<file path="config.mk">
export PLATFORM = asap7
export DESIGN_NAME = yavas_sayac_param
export DESIGN_NICKNAME = d
export VERILOG_FILES = /design/src/rtl/yavas_sayac_pkg.sv /design/src/rtl/yavas_sayac_param_on_bolucu.sv /design/src/rtl/yavas_sayac_param.sv
export SDC_FILE = /design/constraint.sdc
export NUM_CORES = 1
export LEC_CHECK = 0
export ABC_CLOCK_PERIOD_IN_PS = 460
export BUFFER_PORTS_ARGS = -buffer_cell BUFx2_ASAP7_75t_R
export CAP_MARGIN = 10
export CORE_MARGIN = 1
export CORE_UTILIZATION = 49
export CORNER = WC
export DETAILED_ROUTE_END_ITERATION = 10
export PLACE_DENSITY = 0.74
export SKIP_CTS_REPAIR_TIMING = 1
export SLEW_MARGIN = 20
export SYNTH_ARGS = -nofsm -noshare
export SYNTH_HDL_FRONTEND = slang
export SYNTH_HIERARCHICAL = 1
export SYNTH_MINIMUM_KEEP_SIZE = 0
export SYNTH_SLANG_ARGS = --single-unit
</file>
<file path="constraint.sdc">
# times in ps, capacitances in fF
create_clock -name clk -period 460 [get_ports clk]
set_input_delay 138 -clock clk [delete_from_list [all_inputs] [get_ports clk]]
set_output_delay 138 -clock clk [all_outputs]
set_load 2 [all_outputs]
</file>
<file path="src/rtl/yavas_sayac_pkg.sv">
// Shared constants and helpers for the parametrised slow up/down counter.
package yavas_sayac_pkg;

  localparam logic MOD_SARMA  = 1'b0;
  localparam logic MOD_DOYMA  = 1'b1;
  localparam logic YON_YUKARI = 1'b1;
  localparam logic YON_ASAGI  = 1'b0;

  // What the counter register does on a given edge, in priority order.
  typedef enum logic [1:0] {
    ISLEM_BEKLE = 2'd0,
    ISLEM_YUKLE = 2'd1,
    ISLEM_ADIM  = 2'd2
  } islem_e;

  // Bits needed to hold 0..n-1; never less than one so a divide-by-one still has a register.
  function automatic int clog2(input int n);
    int r;
    int v;
    r = 0;
    v = 1;
    while (v < n) begin
      v = v << 1;
      r++;
    end
    return (r < 1) ? 1 : r;
  endfunction

endpackage

</file>
<file path="src/rtl/yavas_sayac_param_on_bolucu.sv">
// Enable-gated prescaler: counts 0..BOLME-1 and flags the last enabled clock of each period.
module on_bolucu
  import yavas_sayac_pkg::*;
#(
  parameter int BOLME = 4
) (
  input  logic clk,
  input  logic sifirlama,
  input  logic etkin,
  input  logic temizle,
  output logic tik
);

  localparam int W = clog2(BOLME);
  localparam logic [W-1:0] SON = W'(BOLME - 1);

  logic [W-1:0] sayim_q;
  logic [W-1:0] sayim_d;

  assign tik = etkin && (sayim_q == SON);

  always_comb begin
    // NOTE: assign a default before any branch so always_comb never infers a latch.
    sayim_d = sayim_q;
    if (temizle) begin
      sayim_d = '0;
    end else if (tik) begin
      sayim_d = '0;
    end else if (etkin) begin
      sayim_d = sayim_q + 1'b1;
    end
  end

  // NOTE: state registers use non-blocking assignments so every flop samples pre-edge values.
  always_ff @(posedge clk) begin
    if (sifirlama) begin
      sayim_q <= '0;
    end else begin
      sayim_q <= sayim_d;
    end
  end

endmodule

</file>
<file path="src/rtl/yavas_sayac_param.sv">
// Slow up/down counter with prescaler, runtime step, wrap/saturate at UST_SINIR and load.
module yavas_sayac_param
  import yavas_sayac_pkg::*;
#(
  parameter int GENISLIK      = 6,
  parameter int ADIM_GENISLIK = 3,
  parameter int BOLME         = 4,
  parameter int UST_SINIR     = 63
) (
  input  logic                     clk,
  input  logic                     sifirlama,
  input  logic                     etkin,
  input  logic                     sayma_yonu,
  input  logic [ADIM_GENISLIK-1:0] sayma_miktari,
  input  logic                     mod_sec,
  input  logic                     yukle,
  input  logic [GENISLIK-1:0]      yukle_deger,
  output logic [GENISLIK-1:0]      sayac_out,
  output logic                     adim_tik,
  output logic                     tasma
);

  if (UST_SINIR > (2 ** GENISLIK) - 1) begin : g_ust_sinir_hatasi
    $fatal(1, "UST_SINIR does not fit in GENISLIK bits");
  end
  if ((2 ** ADIM_GENISLIK) - 1 > UST_SINIR) begin : g_adim_hatasi
    $fatal(1, "largest step exceeds UST_SINIR");
  end
  if (BOLME < 1) begin : g_bolme_hatasi
    $fatal(1, "BOLME must be at least 1");
  end

  // One extra bit so c+k and c+M-k never lose their carry.
  localparam int GW = GENISLIK + 1;
  localparam logic [GENISLIK:0] UST_G = GW'(UST_SINIR);
  localparam logic [GENISLIK:0] MOD_G = GW'(UST_SINIR + 1);

  logic                tik;
  logic [GENISLIK-1:0] sayac_q, sayac_d;
  logic                adim_tik_q, adim_tik_d;
  logic                tasma_q, tasma_d;

  islem_e              islem;
  logic [GENISLIK:0]   c_g, k_g, yuk_g;
  logic [GENISLIK:0]   toplam, fark, sarma_asagi, adim_sonuc;
  logic [GENISLIK:0]   yuklenecek;
  logic                yukari_tasti, asagi_tasti, adim_tasma;

  on_bolucu #(
    .BOLME(BOLME)
  ) u_on_bolucu (
    .clk      (clk),
    .sifirlama(sifirlama),
    .etkin    (etkin),
    .temizle  (yukle),
    .tik      (tik)
  );

  always_comb begin
    islem = ISLEM_BEKLE;
    if (yukle) begin
      islem = ISLEM_YUKLE;
    end else if (tik) begin
      islem = ISLEM_ADIM;
    end
  end

  always_comb begin
    c_g          = {1'b0, sayac_q};
    k_g          = GW'(sayma_miktari);
    yuk_g        = {1'b0, yukle_deger};
    toplam       = c_g + k_g;
    fark         = c_g - k_g;
    sarma_asagi  = c_g + MOD_G - k_g;
    yukari_tasti = (toplam > UST_G);
    asagi_tasti  = (k_g > c_g);
    yuklenecek   = (yuk_g > UST_G) ? UST_G : yuk_g;

    adim_sonuc = c_g;
    adim_tasma = 1'b0;
    if (sayma_yonu == YON_YUKARI) begin
      if (yukari_tasti) begin
        adim_sonuc = (mod_sec == MOD_DOYMA) ? UST_G : (toplam - MOD_G);
        adim_tasma = 1'b1;
      end else begin
        adim_sonuc = toplam;
      end
    end else begin
      // Saturating at zero when already at zero also lands here and still raises tasma.
      if (asagi_tasti) begin
        adim_sonuc = (mod_sec == MOD_DOYMA) ? '0 : sarma_asagi;
        adim_tasma = 1'b1;
      end else begin
        adim_sonuc = fark;
      end
    end
  end

  always_comb begin
    sayac_d    = sayac_q;
    adim_tik_d = 1'b0;
    tasma_d    = 1'b0;
    unique case (islem)
      ISLEM_YUKLE: sayac_d = GENISLIK'(yuklenecek);
      ISLEM_ADIM: begin
        sayac_d    = GENISLIK'(adim_sonuc);
        adim_tik_d = 1'b1;
        tasma_d    = adim_tasma;
      end
      default: sayac_d = sayac_q;
    endcase
  end

  always_ff @(posedge clk) begin
    if (sifirlama) begin
      sayac_q    <= '0;
      adim_tik_q <= 1'b0;
      tasma_q    <= 1'b0;
    end else begin
      sayac_q    <= sayac_d;
      adim_tik_q <= adim_tik_d;
      tasma_q    <= tasma_d;
    end
  end

  assign sayac_out = sayac_q;
  assign adim_tik  = adim_tik_q;
  assign tasma     = tasma_q;

endmodule

</file>
Word-level counts from Yosys, hierarchy flattened
Index checks and enable logic that the tools add are counted.
{"block": "totals", "register_bits": 10, "latchBits": 0, "mem_bits_rw": 0, "mem_bits_ro": 0, "input_bits": 15, "output_inout_bits": 8, "elab_cells": 32, "mem_count": 0}
{"block": "op_classes", "addsub": 6, "multipliers": 0, "div_mod_pow": 0, "order_cmp": 2, "eq_ne": 3, "n_shift": 0, "muxes": 12, "bitwise": 1, "reduce_logical": 4}
{"cell": "two-way mux 6 bit", "count": 5}
{"cell": "case mux 6 bit (2 select lines)", "count": 1}
{"cell": "subtractor 6 x 3 -> 6 bit", "count": 2}
{"cell": "adder 6 x 3 -> 7 bit", "count": 1}
{"cell": "greater-than comparator 7 x 6 -> 1 bit (second input constant)", "count": 1}
{"cell": "adder 6 x 1 -> 6 bit (second input constant)", "count": 1}
{"cell": "greater-than comparator 3 x 6 -> 1 bit", "count": 1}
{"cell": "subtractor 6 x 1 -> 6 bit (second input constant)", "count": 1}
{"cell": "== test 2 bit (second input constant)", "count": 2}
{"cell": "two-way mux 1 bit", "count": 4}
{"cell": "two-way mux 2 bit", "count": 2}
{"cell": "OR reduction 3 bit", "count": 1}
{"cell": "adder 2 x 1 -> 2 bit (second input constant)", "count": 1}
{"cell": "== test 2 x 1 -> 1 bit (second input constant)", "count": 1}
{"cell": "nonzero test 2 bit", "count": 1}
{"cell": "OR reduction 2 bit", "count": 1}
{"cell": "logical AND 1 bit", "count": 1}
{"cell": "inverter 1 bit", "count": 1}

Logic depth before layout (Yosys ltp)
Gate-level depths: netlist of the first run.
{"block": "depth", "ltp_word": 7, "mapped_depth": 10, "mapped_depth_nobuf": 9}

Cells and area by module
The synthesis of the first run kept the hierarchy.
{"mod": "yavas_sayac_param", "instances": 1, "cells_each": 104, "area_per_inst_um2": 11.926}
{"mod": "on_bolucu", "instances": 1, "cells_each": 13, "area_per_inst_um2": 1.429}

Least setup slack after synthesis of the first run
Ideal clock, no wire load.
{"block": "synth_timing", "path_type": "register to register", "from": "register sayac_q[0] (netlist: sayac_out[0])", "to": "register sayac_q[5] (netlist: sayac_out[5])", "setup_time_ps": 26.9, "arrival_time_ps": 486.3, "setup_slack_ps": -53.1, "path_stages_with_launch": 11, "n_path_buf": 1, "path_cell_list": "DFFHQNx1 -> INVx1 -> NAND2x1 -> FAx1 -> INVx1 -> MAJx2 -> OR5x1 -> NAND2x1 -> OA21x2 -> OA211x2 -> BUFx6f"}
{"block": "synth_via", "elab_chain_len": 6, "elab_cells_between_ends": 13}
{"item": "start: declaration", "line_no": "yavas_sayac_param.sv:39", "text": "logic [GENISLIK-1:0] sayac_q, sayac_d;"}
{"item": "start signal: assignment", "line_no": "yavas_sayac_param.sv:120", "text": "sayac_q <= sayac_d;"}
{"item": "adder 6 x 1 -> 6 bit or adder 6 x 3 -> 7 bit (tied branches)", "line_no": "yavas_sayac_param.sv:74, yavas_sayac_param.sv:72"}
{"item": "subtractor 6 x 3 -> 6 bit or subtractor 6 x 1 -> 6 bit (tied branches)", "line_no": "yavas_sayac_param.sv:74, yavas_sayac_param.sv:83"}
{"item": "two-way mux 6 bit (on tied branches)", "line_no": "yavas_sayac_param.sv:91, yavas_sayac_param.sv:83"}
{"item": "two-way mux 6 bit (on tied branches)", "line_no": "yavas_sayac_param.sv:90, yavas_sayac_param.sv:82"}
{"item": "two-way mux 6 bit *", "line_no": "yavas_sayac_param.sv:81", "text": "if (sayma_yonu == YON_YUKARI) begin"}
{"item": "case mux 6 bit (2 select lines) *", "line_no": "yavas_sayac_param.sv:103", "text": "unique case (islem)"}
Every way passes the cells marked *; elsewhere a longest branch is shown, timed or not.
A chain may end at the register's enable or synchronous reset.

Worst setup path after layout of the first run
{"block": "layout_timing", "from": "register sayac_q[0] (netlist: sayac_out[0])", "to": "register sayac_q[2] (netlist: sayac_out[2])"}
The elaborated chain is that of the path after synthesis.

==> reports/metrics.yaml, run 1 <==
status:
  run_status: "finished clean"
run:
  cap_violations: 0
synthesis:
  syn_area_um2: 13.36
  yosysWarnings: 33
  synth_top_area_share_pct: 21.83
  synth.largest_area_cell: "DFFHQNx1"
  yosys_register_bits: 10
  yosysSeqAreaShare_pct: 21.83
  ys_top_cells_by_area: "DFFHQNx1 22%, OA21x2 11%, XNOR2x2 8.4%, AO21x1 7.2%, INVx1 6.2%"
  syn_avg_cell_area_um2: 0.1141
  synthCells: 117
  synthDistinctLibCells: 31
  syn_nets: 134
finish:
  nFillCells: 160
  num_antenna_cells: 0
  layout-drive-gt1-share_pct: 54.90
  area_delta_synth_final_pct: 27.51
  nNetsFinal: 171
  final-seq-area_um2: 2.916
  multiInputGateArea_um2: 8.952
critical_path:
  worstPathMaxFanout: 5
  cp-end-kind: "flip-flop"
  critPathBufInv: 2
  slowest_delay_ps: 89
  rr_startpoint: "sayac_out[0]"
  cp.required_ps: 504
  cp_cell_sequence: "INVx2, NAND2x1, FAx1, INVx1, MAJx2, OR5x1, NAND2x1, OA211x2, OA21x2"
  crit_start: "sayac_out[0]"
  start_kind: "flip-flop"
  crit_slowest_cell: "DFFHQNx1"
  worst_ep_arrival_time_ps: 503
  worstSetupPathType: "reg -> reg"
  path_common_cell: "NAND2x1"
  cp_top_family: "simple AND/OR/NAND/NOR gates"
timing:
  rsz0062_at_grt: "true"
  setup_violations: 0
  worst_slack_ps: 1.010
  hold_violations: 0
  max_freq_mhz: 2179
  tightest_slew_ps: 110.4
  slew_violations: 0
  clock_skew_ps: 3.431
  slew_headroom_pct: 65.49
  fin_crit_sh_pct: 99.78
  min_period_ps: 459.0
power_and_ir_drop:
  p_comb_share_pct: 39.5
  p_sw_share_pct: 31.06
  p_int_w: 0.00004389
  power.share.clock_pct: 24.5
  pwr-share-seq_pct: 36.0
  switchingPower_w: 0.00001986
  finalPower_w: 0.00006395
  p_per_area_nw_per_um2: 3755
  power_leakage_nw: 194.9
  ir_drop_v: 0.002074
global_routing:
  grt_overflow: 0
  grt_pass1_wl_um: 446
  grt_pass1_vias: 1143
  track_usage_pct: 6.722
  grt_max_degree: 11
cts:
  cts.sinks: 10
  clk_latency_ps: 59
  clock_path_buffers: 2
  clk_pin_slew_ps: 32
  cts_tree: "built"
  htree_levels: 1
  cts_buffers: 3
  cts-root-buf: "BUFx2"
floorplanning:
  core-area_um2: 26.59
  pin_count: 23
  start_util_pct: 50.22
  die_x_um: 7.220
  die_area_um2: 52.13
  chipHeight_um: 7.220
  num_rows: 19
detailed_routing:
  routedWlPerCell_um: 1.414
  avgViaCountPerCell: 5.817
  wl_um: 270
  via_count: 1111
  drt_iter0_markers: 46
  m4_length_um: 21
  wl_m3_um: 136
  drc: 0
  ant_nets: 0
  drtPass1Iterations: 3
  wl_m2_um: 105
min_path:
  min_path_type: "in -> reg"
  hp-start: "sifirlama"
placement:
  post-place-ws_ps: -58.73
  place.port_buffers: 22
  dpl.hpwl_um: 227.3
  place_congestion: 0.4874
-- registers in the layout (all words and copies together) (netlist names) --
| name | flops |
|---|---|
| adim_tik | 1 |
| u_on_bolucu/sayim_q | 2 |
| tasma | 1 |
| sayac_out | 6 |
-- power by group through the flow --
stage          clock network, W   logic, W  registers, W
3_5_place_dp                  0  0.0000249     0.0000238
6_report              0.0000156  0.0000252     0.0000231
3_3_place_gp                  0  0.0000247     0.0000237
5_1_grt               0.0000165  0.0000264     0.0000231
4_1_cts               0.0000158  0.0000250     0.0000230
2_1_floorplan                 0  0.0000198     0.0000229
-- cell usage after synthesis --
| master | number |
|---|---|
| INVx2 | 3 |
| XNOR2x1 | 1 |
| XNOR2x2 | 7 |
| INVx1 | 19 |
| BUFx2 | 2 |
| MAJx2 | 2 |
| AOI21x1 | 2 |
| DFFHQNx1 | 10 |
| OA211x2 | 7 |
| NAND2x1 | 7 |
| AO21x1 | 11 |
| AND3x2 | 1 |
| OR2x2 | 1 |
| XOR2x2 | 2 |
| OA22x2 | 1 |
| OA222x2 | 1 |
| BUFx4f | 1 |
| OR5x1 | 3 |
| OAI21x1 | 1 |
| INVx3 | 1 |
| OR4x2 | 1 |
| AND2x2 | 2 |
| AND3x1 | 5 |
| OA21x2 | 14 |
| OR3x1 | 4 |
| AO22x1 | 1 |
| OR4x1 | 1 |
| BUFx6f | 1 |
| NOR2x1 | 2 |
| AO221x1 | 1 |
| FAx1 | 2 |
-- metal layers --
metal / GRT usage, % / share of wire, % / vias to the layer above
M2: 14.65 / 39 / 571
M6: 0 / 0 / 0
M5: 1.760 / 2.6 / 0
M3: 13.72 / 50 / 60
M7: 0 / 0 / -
M1: - / - / 468
M4: 2.541 / 7.8 / 12
-- metrics by stage --
stage                     instance area [um^2]  hold slack, ps  cells  TNS [ps]  util, %
after floorplan                          13.37           118.1    117    -108.2        -
after global placement                   16.55           119.0    185    -305.0    62.23
after detailed placement                 16.55           124.9    185    -353.8    62.23
after CTS                                16.88           97.38    189         0    63.49
after global routing                     17.03           95.88    191    -69.03    64.04
final                                    17.03           98.13    191         0    64.04
-- placed cells by master (no fill, tap or decap), drive strengths merged --
cell type	instances
OA22	1
AND2	2
OA21	14
XNOR2	8
OAI21	1
AO22	1
XOR2	2
INV	23
OR4	2
NAND2	7
OR3	4
OR2	1
AOI21	2
AO21	11
MAJ	2
OA222	1
DFFHQN	10
NOR2	2
BUF	40
OA211	7
OR5	3
AND3	6
FA	2
AO221	1
-- logic make-up (layout without fill, tap and decap cells) --
logic type | Yosys count | after routing | share of synthesized area, %
AOI/OAI and AO/OA | 39 | 39 | 31.11
and+or+nand+nor | 27 | 27 | 18.78
buffers and inverters | 27 | 63 | 11.14
xor gates and xnor gates | 10 | 10 | 12.12
DFF | 10 | 10 | 21.83
adders and majority gates | 4 | 4 | 5.022
-- area by class of cell --
cell class | instances | share of cell area [%]
multi-input combinational | 80 | 52.57
timing repair buffer | 36 | 15.41
clock buffer | 4 | 1.969
sequential | 10 | 17.12
tap | 38 | 6.507
inverter | 23 | 6.421
-- worst paths after layout --
kind / end / slack (ps) / depth (start not counted)
worst max-delay path: sayac_out[2] / 1 / 9
worst min register to register: u_on_bolucu/sayim_q[1] / 124 / 3
worst min-delay path: sayac_out[0] / 98 / 2
worst max register to register: sayac_out[2] / 1 / 9
Note: power is estimated with default switching activity, not from simulation.
==> run 2: changes to the inputs <==
--- a/config.mk
+++ b/config.mk
@@ -12,7 +12,7 @@
 export CORE_UTILIZATION = 49
 export CORNER = WC
 export DETAILED_ROUTE_END_ITERATION = 10
-export PLACE_DENSITY = 0.74
+export PLACE_DENSITY_LB_ADDON = 0.25
 export SKIP_CTS_REPAIR_TIMING = 1
 export SLEW_MARGIN = 20
 export SYNTH_ARGS = -nofsm -noshare
==> run 2 against run 1 <==
- design area rose by 0.43%
- flip-flop and latch count unchanged
- via count is 0.72% higher
- hold slack better by 0.90 ps
- sequential power about the same
- combinational power is essentially flat
- highest routed layer unchanged
- non-clock buffer count grew 1
- sequential share of layout area decreased by 0.073 points
- global-route usage increased by 0.31 points
- total power increased by 0.15%
- critical endpoint is now sayac_out[3]
==> reports/metrics.yaml, run 2 (synthesis gave the netlist of run 1 again) <==
status:
  run_status: "finished clean"  # unchanged
detailed_routing:
  wl_um: 269  # was 270 um
  avgViaCountPerCell: 5.828  # was 5.817
  ant_nets: 0  # unchanged
  via_count: 1119  # was 1,111
  drt_iter0_markers: 18  # was 46
  drtPass1Iterations: 4  # was 3
  drc: 0  # unchanged
  routedWlPerCell_um: 1.401  # was 1.414 um
placement:
  post-place-ws_ps: -54.31  # was -58.73 ps
  place_congestion: 0.4715  # was 0.4874
  place.port_buffers: 22  # unchanged
  place_area_um2: 16.69  # was 16.55 um^2
  dpl.hpwl_um: 230.6  # was 227.3 um
floorplanning:
  start_util_pct: 50.22  # unchanged
  pin_count: 23  # unchanged
  die_x_um: 7.220  # unchanged
  core-area_um2: 26.59  # unchanged
  chipHeight_um: 7.220  # unchanged
  die_area_um2: 52.13  # unchanged
  num_rows: 19  # unchanged
timing:
  fin_crit_sh_pct: 99.23  # was 99.78%
  setup_violations: 0  # unchanged
  slew_headroom_pct: 64.40  # was 65.49%
  slew_violations: 0  # unchanged
  clock_skew_ps: 4.310  # was 3.431 ps
  min_period_ps: 456.5  # was 459.0 ps
  rsz0062_at_grt: "true"  # unchanged
  worst_slack_ps: 3.534  # was 1.010 ps
  hold_violations: 0  # unchanged
  tns_ps: 0  # unchanged
  max_freq_mhz: 2191  # was 2179 MHz
  tightest_slew_ps: 113.9  # was 110.4 ps
finish:
  largest_reg_flops: 6  # unchanged
  fin_area_um2: 17.10  # was 17.03 um^2
  layout_common_cells: "40 x BUFx2, 18 x INVx1, 14 x OA21x2"  # was 39 x BUFx2, 18 x INVx1, 14 x OA21x2
  nNetsFinal: 172  # was 171
  layout-drive-gt1-share_pct: 55.19  # was 54.90%
  layout_commonest_cell: "BUFx2"  # unchanged
  area_delta_synth_final_pct: 28.06  # was 27.51%
  num_antenna_cells: 0  # unchanged
  nFillCells: 169  # was 160
power_and_ir_drop:
  power.share.clock_pct: 24.4  # was 24.5%
  pwr-share-seq_pct: 36.0  # about the same
  ir_drop_v: 0.002442  # was 0.002074 V
  p_sw_share_pct: 31.05  # was 31.06%
  p_int_w: 0.00004396  # was 0.00004389 W
  switchingPower_w: 0.00001989  # was 0.00001986 W
  power_leakage_nw: 196.3  # was 194.9 nW
  p_comb_share_pct: 39.6  # was 39.5%
  p_per_area_nw_per_um2: 3745  # was 3755 nW/um^2
  finalPower_w: 0.00006404  # was 0.00006395 W
global_routing:
  track_usage_pct: 7.035  # was 6.722%
  grt_overflow: 0  # unchanged
  grt_max_degree: 11  # unchanged
  grt_pass1_wl_um: 474  # was 446 um
  grt_pass1_vias: 1152  # was 1,143
critical_path:
  cp-end-kind: "flip-flop"  # unchanged
  worst_ep_arrival_time_ps: 500  # was 503 ps
  rr_startpoint: "sayac_out[0]"  # unchanged
  worstSetupPathType: "reg -> reg"  # unchanged
  crit_start: "sayac_out[0]"  # unchanged
  start_kind: "flip-flop"  # unchanged
  cp.required_ps: 503  # was 504 ps
  worstPathMaxFanout: 5  # unchanged
run:
  cap_violations: 0  # unchanged
cts:
  cts_tree: "built"  # unchanged
  cts.sinks: 10  # unchanged
  cts-root-buf: "BUFx2"  # unchanged
  htree_levels: 1  # unchanged
  cts_buffers: 3  # unchanged
  clk_pin_slew_ps: 31  # was 32 ps
  clk_latency_ps: 59  # about the same
  clock_path_buffers: 2  # unchanged
min_path:
  hp-start: "sifirlama"  # unchanged
  min_path_type: "in -> reg"  # unchanged
## run 2: changes by cell type in the layout (fill, tap and decap cells not counted)
| cell | change |
|---|---|
| BUFx2 | +1 |
## run 2: worst paths after layout
| kind | endpoint | slack, ps | depth (start not counted) |
|---|---|---|---|
| worst max-delay path | sayac_out[3] | 4 | 9 |
| worst min-delay path | sayac_out[0] | 99 | 2 |
| worst max register to register | sayac_out[3] | 4 | 9 |
| worst min register to register | u_on_bolucu/sayim_q[1] | 124 | 3 |
## run 2: per-layer routing
layer	wire [um]	track usage, %	up-vias
M6	0	0	0
M2	106	15.39	584
M7	0	0	-
M5	13	2.515	0
M1	-	-	469
M3	134	14.84	51
M4	15	1.311	15
## run 2: per-stage QoR
step | utilization [%] | cells | hold WS (ps)
floorplan | - | 117 | 118.1
global placement | 62.77 | 187 | 121.5
detailed placement | 62.77 | 187 | 124.5
CTS | 64.04 | 191 | 99.23
global route | 64.31 | 192 | 99.29
finish | 64.31 | 192 | 99.03
## run 2: power groups by stage
| stage | Clock (W) | Combinational (W) | Sequential, W |
|---|---|---|---|
| finish | 0.0000156 | 0.0000254 | 0.0000230 |
| global route | 0.0000162 | 0.0000266 | 0.0000232 |
| CTS | 0.0000156 | 0.0000253 | 0.0000230 |
| detailed placement | 0 | 0.0000252 | 0.0000237 |
| global placement | 0 | 0.0000249 | 0.0000237 |
| floorplan | 0 | 0.0000198 | 0.0000229 |
## run 2: area by class of cell
cell class / instances / area [um^2] / area share (%)
timing repair buffer: 37 / 2.697 / 15.77
multi-input combinational: 80 / 8.952 / 52.34
inverter: 23 / 1.094 / 6.394
sequential: 10 / 2.916 / 17.05
clock buffer: 4 / 0.3353 / 1.961
tap: 38 / 1.108 / 6.479
## run 2: critical path: stages (launching register included)
cell and delay, ps:
DFFHQNx1 91, INVx2 21, NAND2x1 19, FAx1 33, INVx1 29, MAJx2 47, OR5x1 81, NAND2x1 40
OA211x2 49, OA21x2 31
==> run 3: changes to the inputs <==
--- a/config.mk
+++ b/config.mk
@@ -9,7 +9,7 @@
 export BUFFER_PORTS_ARGS = -buffer_cell BUFx2_ASAP7_75t_R
 export CAP_MARGIN = 10
 export CORE_MARGIN = 1
-export CORE_UTILIZATION = 49
+export CORE_UTILIZATION = 30
 export CORNER = WC
 export DETAILED_ROUTE_END_ITERATION = 10
 export PLACE_DENSITY_LB_ADDON = 0.25
==> run 3 against run 2 <==
- total power is 0.10% lower
- combinational power hardly changed
- design area is 1.3% higher
- critical path depth stayed put
- largest cell class unchanged
- highest routed layer unchanged
==> reports/metrics.yaml, run 3 (synthesis gave the netlist of run 1 again) <==
power_and_ir_drop:
  p_per_area_nw_per_um2: 3694  # was 3745 nW/um^2
  ir_drop_v: 0.0006402  # was 0.002442 V
  switchingPower_w: 0.00001988  # was 0.00001989 W
  power_leakage_nw: 194.9  # was 196.3 nW
  p_int_w: 0.00004391  # was 0.00004396 W
  p_comb_share_pct: 39.7  # was 39.6%
  pwr-share-seq_pct: 36.1  # was 36.0%
  p_sw_share_pct: 31.07  # was 31.05%
  power.share.clock_pct: 24.2  # was 24.4%
floorplanning:
  die_area_um2: 75.20  # was 52.13 um^2
  pin_count: 23  # unchanged
  chipHeight_um: 8.672  # was 7.220 um
  start_util_pct: 31.03  # was 50.22%
  die_x_um: 8.672  # was 7.220 um
  core-area_um2: 43.04  # was 26.59 um^2
  num_rows: 24  # was 19
critical_path:
  cp-end-kind: "flip-flop"  # unchanged
  crit_slowest_cell: "DFFHQNx1"  # unchanged
  cp_top_family: "simple AND/OR/NAND/NOR gates"  # unchanged
  worst_ep_arrival_time_ps: 497  # was 500 ps
  start_kind: "flip-flop"  # unchanged
  cp_cell_sequence: "INVx2, NAND2x1, FAx1, INVx1, MAJx2, OR5x1, NAND2x1, OA211x2, OA21x2"  # unchanged
  critPathBufInv: 2  # unchanged
  path_common_cell: "NAND2x1"  # unchanged
  worstSetupPathType: "reg -> reg"  # unchanged
  slowest_delay_ps: 91  # about the same
  cp.required_ps: 500  # was 503 ps
  worstPathMaxFanout: 5  # unchanged
placement:
  place_congestion: 0.4745  # was 0.4715
  dpl.hpwl_um: 248.5  # was 230.6 um
  place.port_buffers: 22  # unchanged
  place_area_um2: 16.84  # was 16.69 um^2
  post-place-cells: 195  # was 187
detailed_routing:
  drtPass1Iterations: 2  # was 4
  avgViaCountPerCell: 5.572  # was 5.828
  m4_length_um: 23  # was 15 um
  drc: 0  # unchanged
  ant_nets: 0  # unchanged
  via_count: 1120  # was 1,119
  wl_m2_um: 124  # was 106 um
  routedWlPerCell_um: 1.473  # was 1.401 um
  wl_um: 296  # was 269 um
  drt_iter0_markers: 28  # was 18
  wl_m3_um: 133  # was 134 um
finish:
  num_antenna_cells: 0  # unchanged
  layout_common_cells: "39 x BUFx2, 18 x INVx1, 14 x OA21x2"  # was 40 x BUFx2, 18 x INVx1, 14 x OA21x2
  finalNonFillerCells: 201  # was 192
  fin_util_pct: 40.24  # was 64.31%
  largest_reg_flops: 6  # unchanged
  area_delta_synth_final_pct: 29.70  # was 28.06%
  layout_commonest_cell: "BUFx2"  # unchanged
  fin_area_um2: 17.32  # was 17.10 um^2
  nNetsFinal: 171  # was 172
  layout-drive-gt1-share_pct: 54.90  # was 55.19%
cts:
  cts_tree: "built"  # unchanged
  cts.sinks: 10  # unchanged
  clock_path_buffers: 2  # unchanged
  clk_latency_ps: 58  # was 59 ps
  cts-root-buf: "BUFx2"  # unchanged
  clk_pin_slew_ps: 32  # was 31 ps
  htree_levels: 1  # unchanged
  cts_buffers: 3  # unchanged
timing:
  setup_violations: 0  # unchanged
  rsz0062_at_grt: "true"  # unchanged
  min_period_ps: 456.2  # was 456.5 ps
  clock_skew_ps: 3.737  # was 4.310 ps
  slew_headroom_pct: 63.06  # was 64.40%
  fin_crit_sh_pct: 99.18  # was 99.23%
  max_freq_mhz: 2192  # was 2191 MHz
  hold_violations: 0  # unchanged
  slew_violations: 0  # unchanged
  tightest_slew_ps: 118.2  # was 113.9 ps
global_routing:
  grt_max_degree: 11  # unchanged
  grt_pass1_wl_um: 477  # was 474 um
  grt_overflow: 0  # unchanged
  grt_pass1_vias: 1068  # was 1,152
  track_usage_pct: 5.021  # was 7.035%
min_path:
  min_path_type: "in -> reg"  # unchanged
run:
  cap_violations: 0  # unchanged
status:
  run_status: "finished clean"  # unchanged
==> run 3: cell types whose count changed in the layout (fill, tap and decap cells not counted) <==
cell and change:
BUFx2 -1
==> run 3: metal layers <==
| layer | global-route usage, % | part of all wire (%) | vias to the layer above |
|---|---|---|---|
| M1 | - | - | 468 |
| M2 | 10.79 | 42 | 585 |
| M3 | 9.591 | 45 | 53 |
| M4 | 1.405 | 7.8 | 14 |
| M5 | 2.771 | 4.7 | 0 |
| M6 | 0 | 0 | 0 |
| M7 | 0 | 0 | - |
==> run 3: through the flow <==
stage | worst slack (ps) | TNS [ps] | hold WS (ps) | power [W]
after CTS | 2.285 | 0 | 97.80 | 0.00006427
after global placement | -50.36 | -313.0 | 120.5 | 0.00004880
after detailed placement | -53.44 | -334.8 | 122.9 | 0.00004897
after global routing | -13.81 | -49.83 | 93.98 | 0.00006670
after floorplan | -40.20 | -108.2 | 118.1 | 0.00004275
final | 3.772 | 0 | 98.54 | 0.00006398
==> run 3: power groups by stage <==
stage	sequential (W)	clock, W	combinational (W)
2_1_floorplan	0.0000229	0	0.0000198
3_3_place_gp	0.0000238	0	0.0000250
3_5_place_dp	0.0000238	0	0.0000252
4_1_cts	0.0000231	0.0000159	0.0000252
5_1_grt	0.0000232	0.0000169	0.0000266
6_report	0.0000231	0.0000155	0.0000254
==> run 3: final cells by class <==
class	count	area (um^2)
fillers	251	25.72
repair buffers	36	2.624
clock buffers	4	0.3353
inverters	23	1.094
flip-flops and latches	10	2.916
multi-input cells	80	8.952
well taps	48	1.400
==> run 3: final timing paths <==
kind	from	endpoint	depth (start not counted)	slack (ps)
max	sayac_out[0]	sayac_out[3]	9	4
min reg2reg	u_on_bolucu/sayim_q[1]	u_on_bolucu/sayim_q[1]	3	123
min	sifirlama	sayac_out[0]	2	99
max reg2reg	sayac_out[0]	sayac_out[3]	9	4
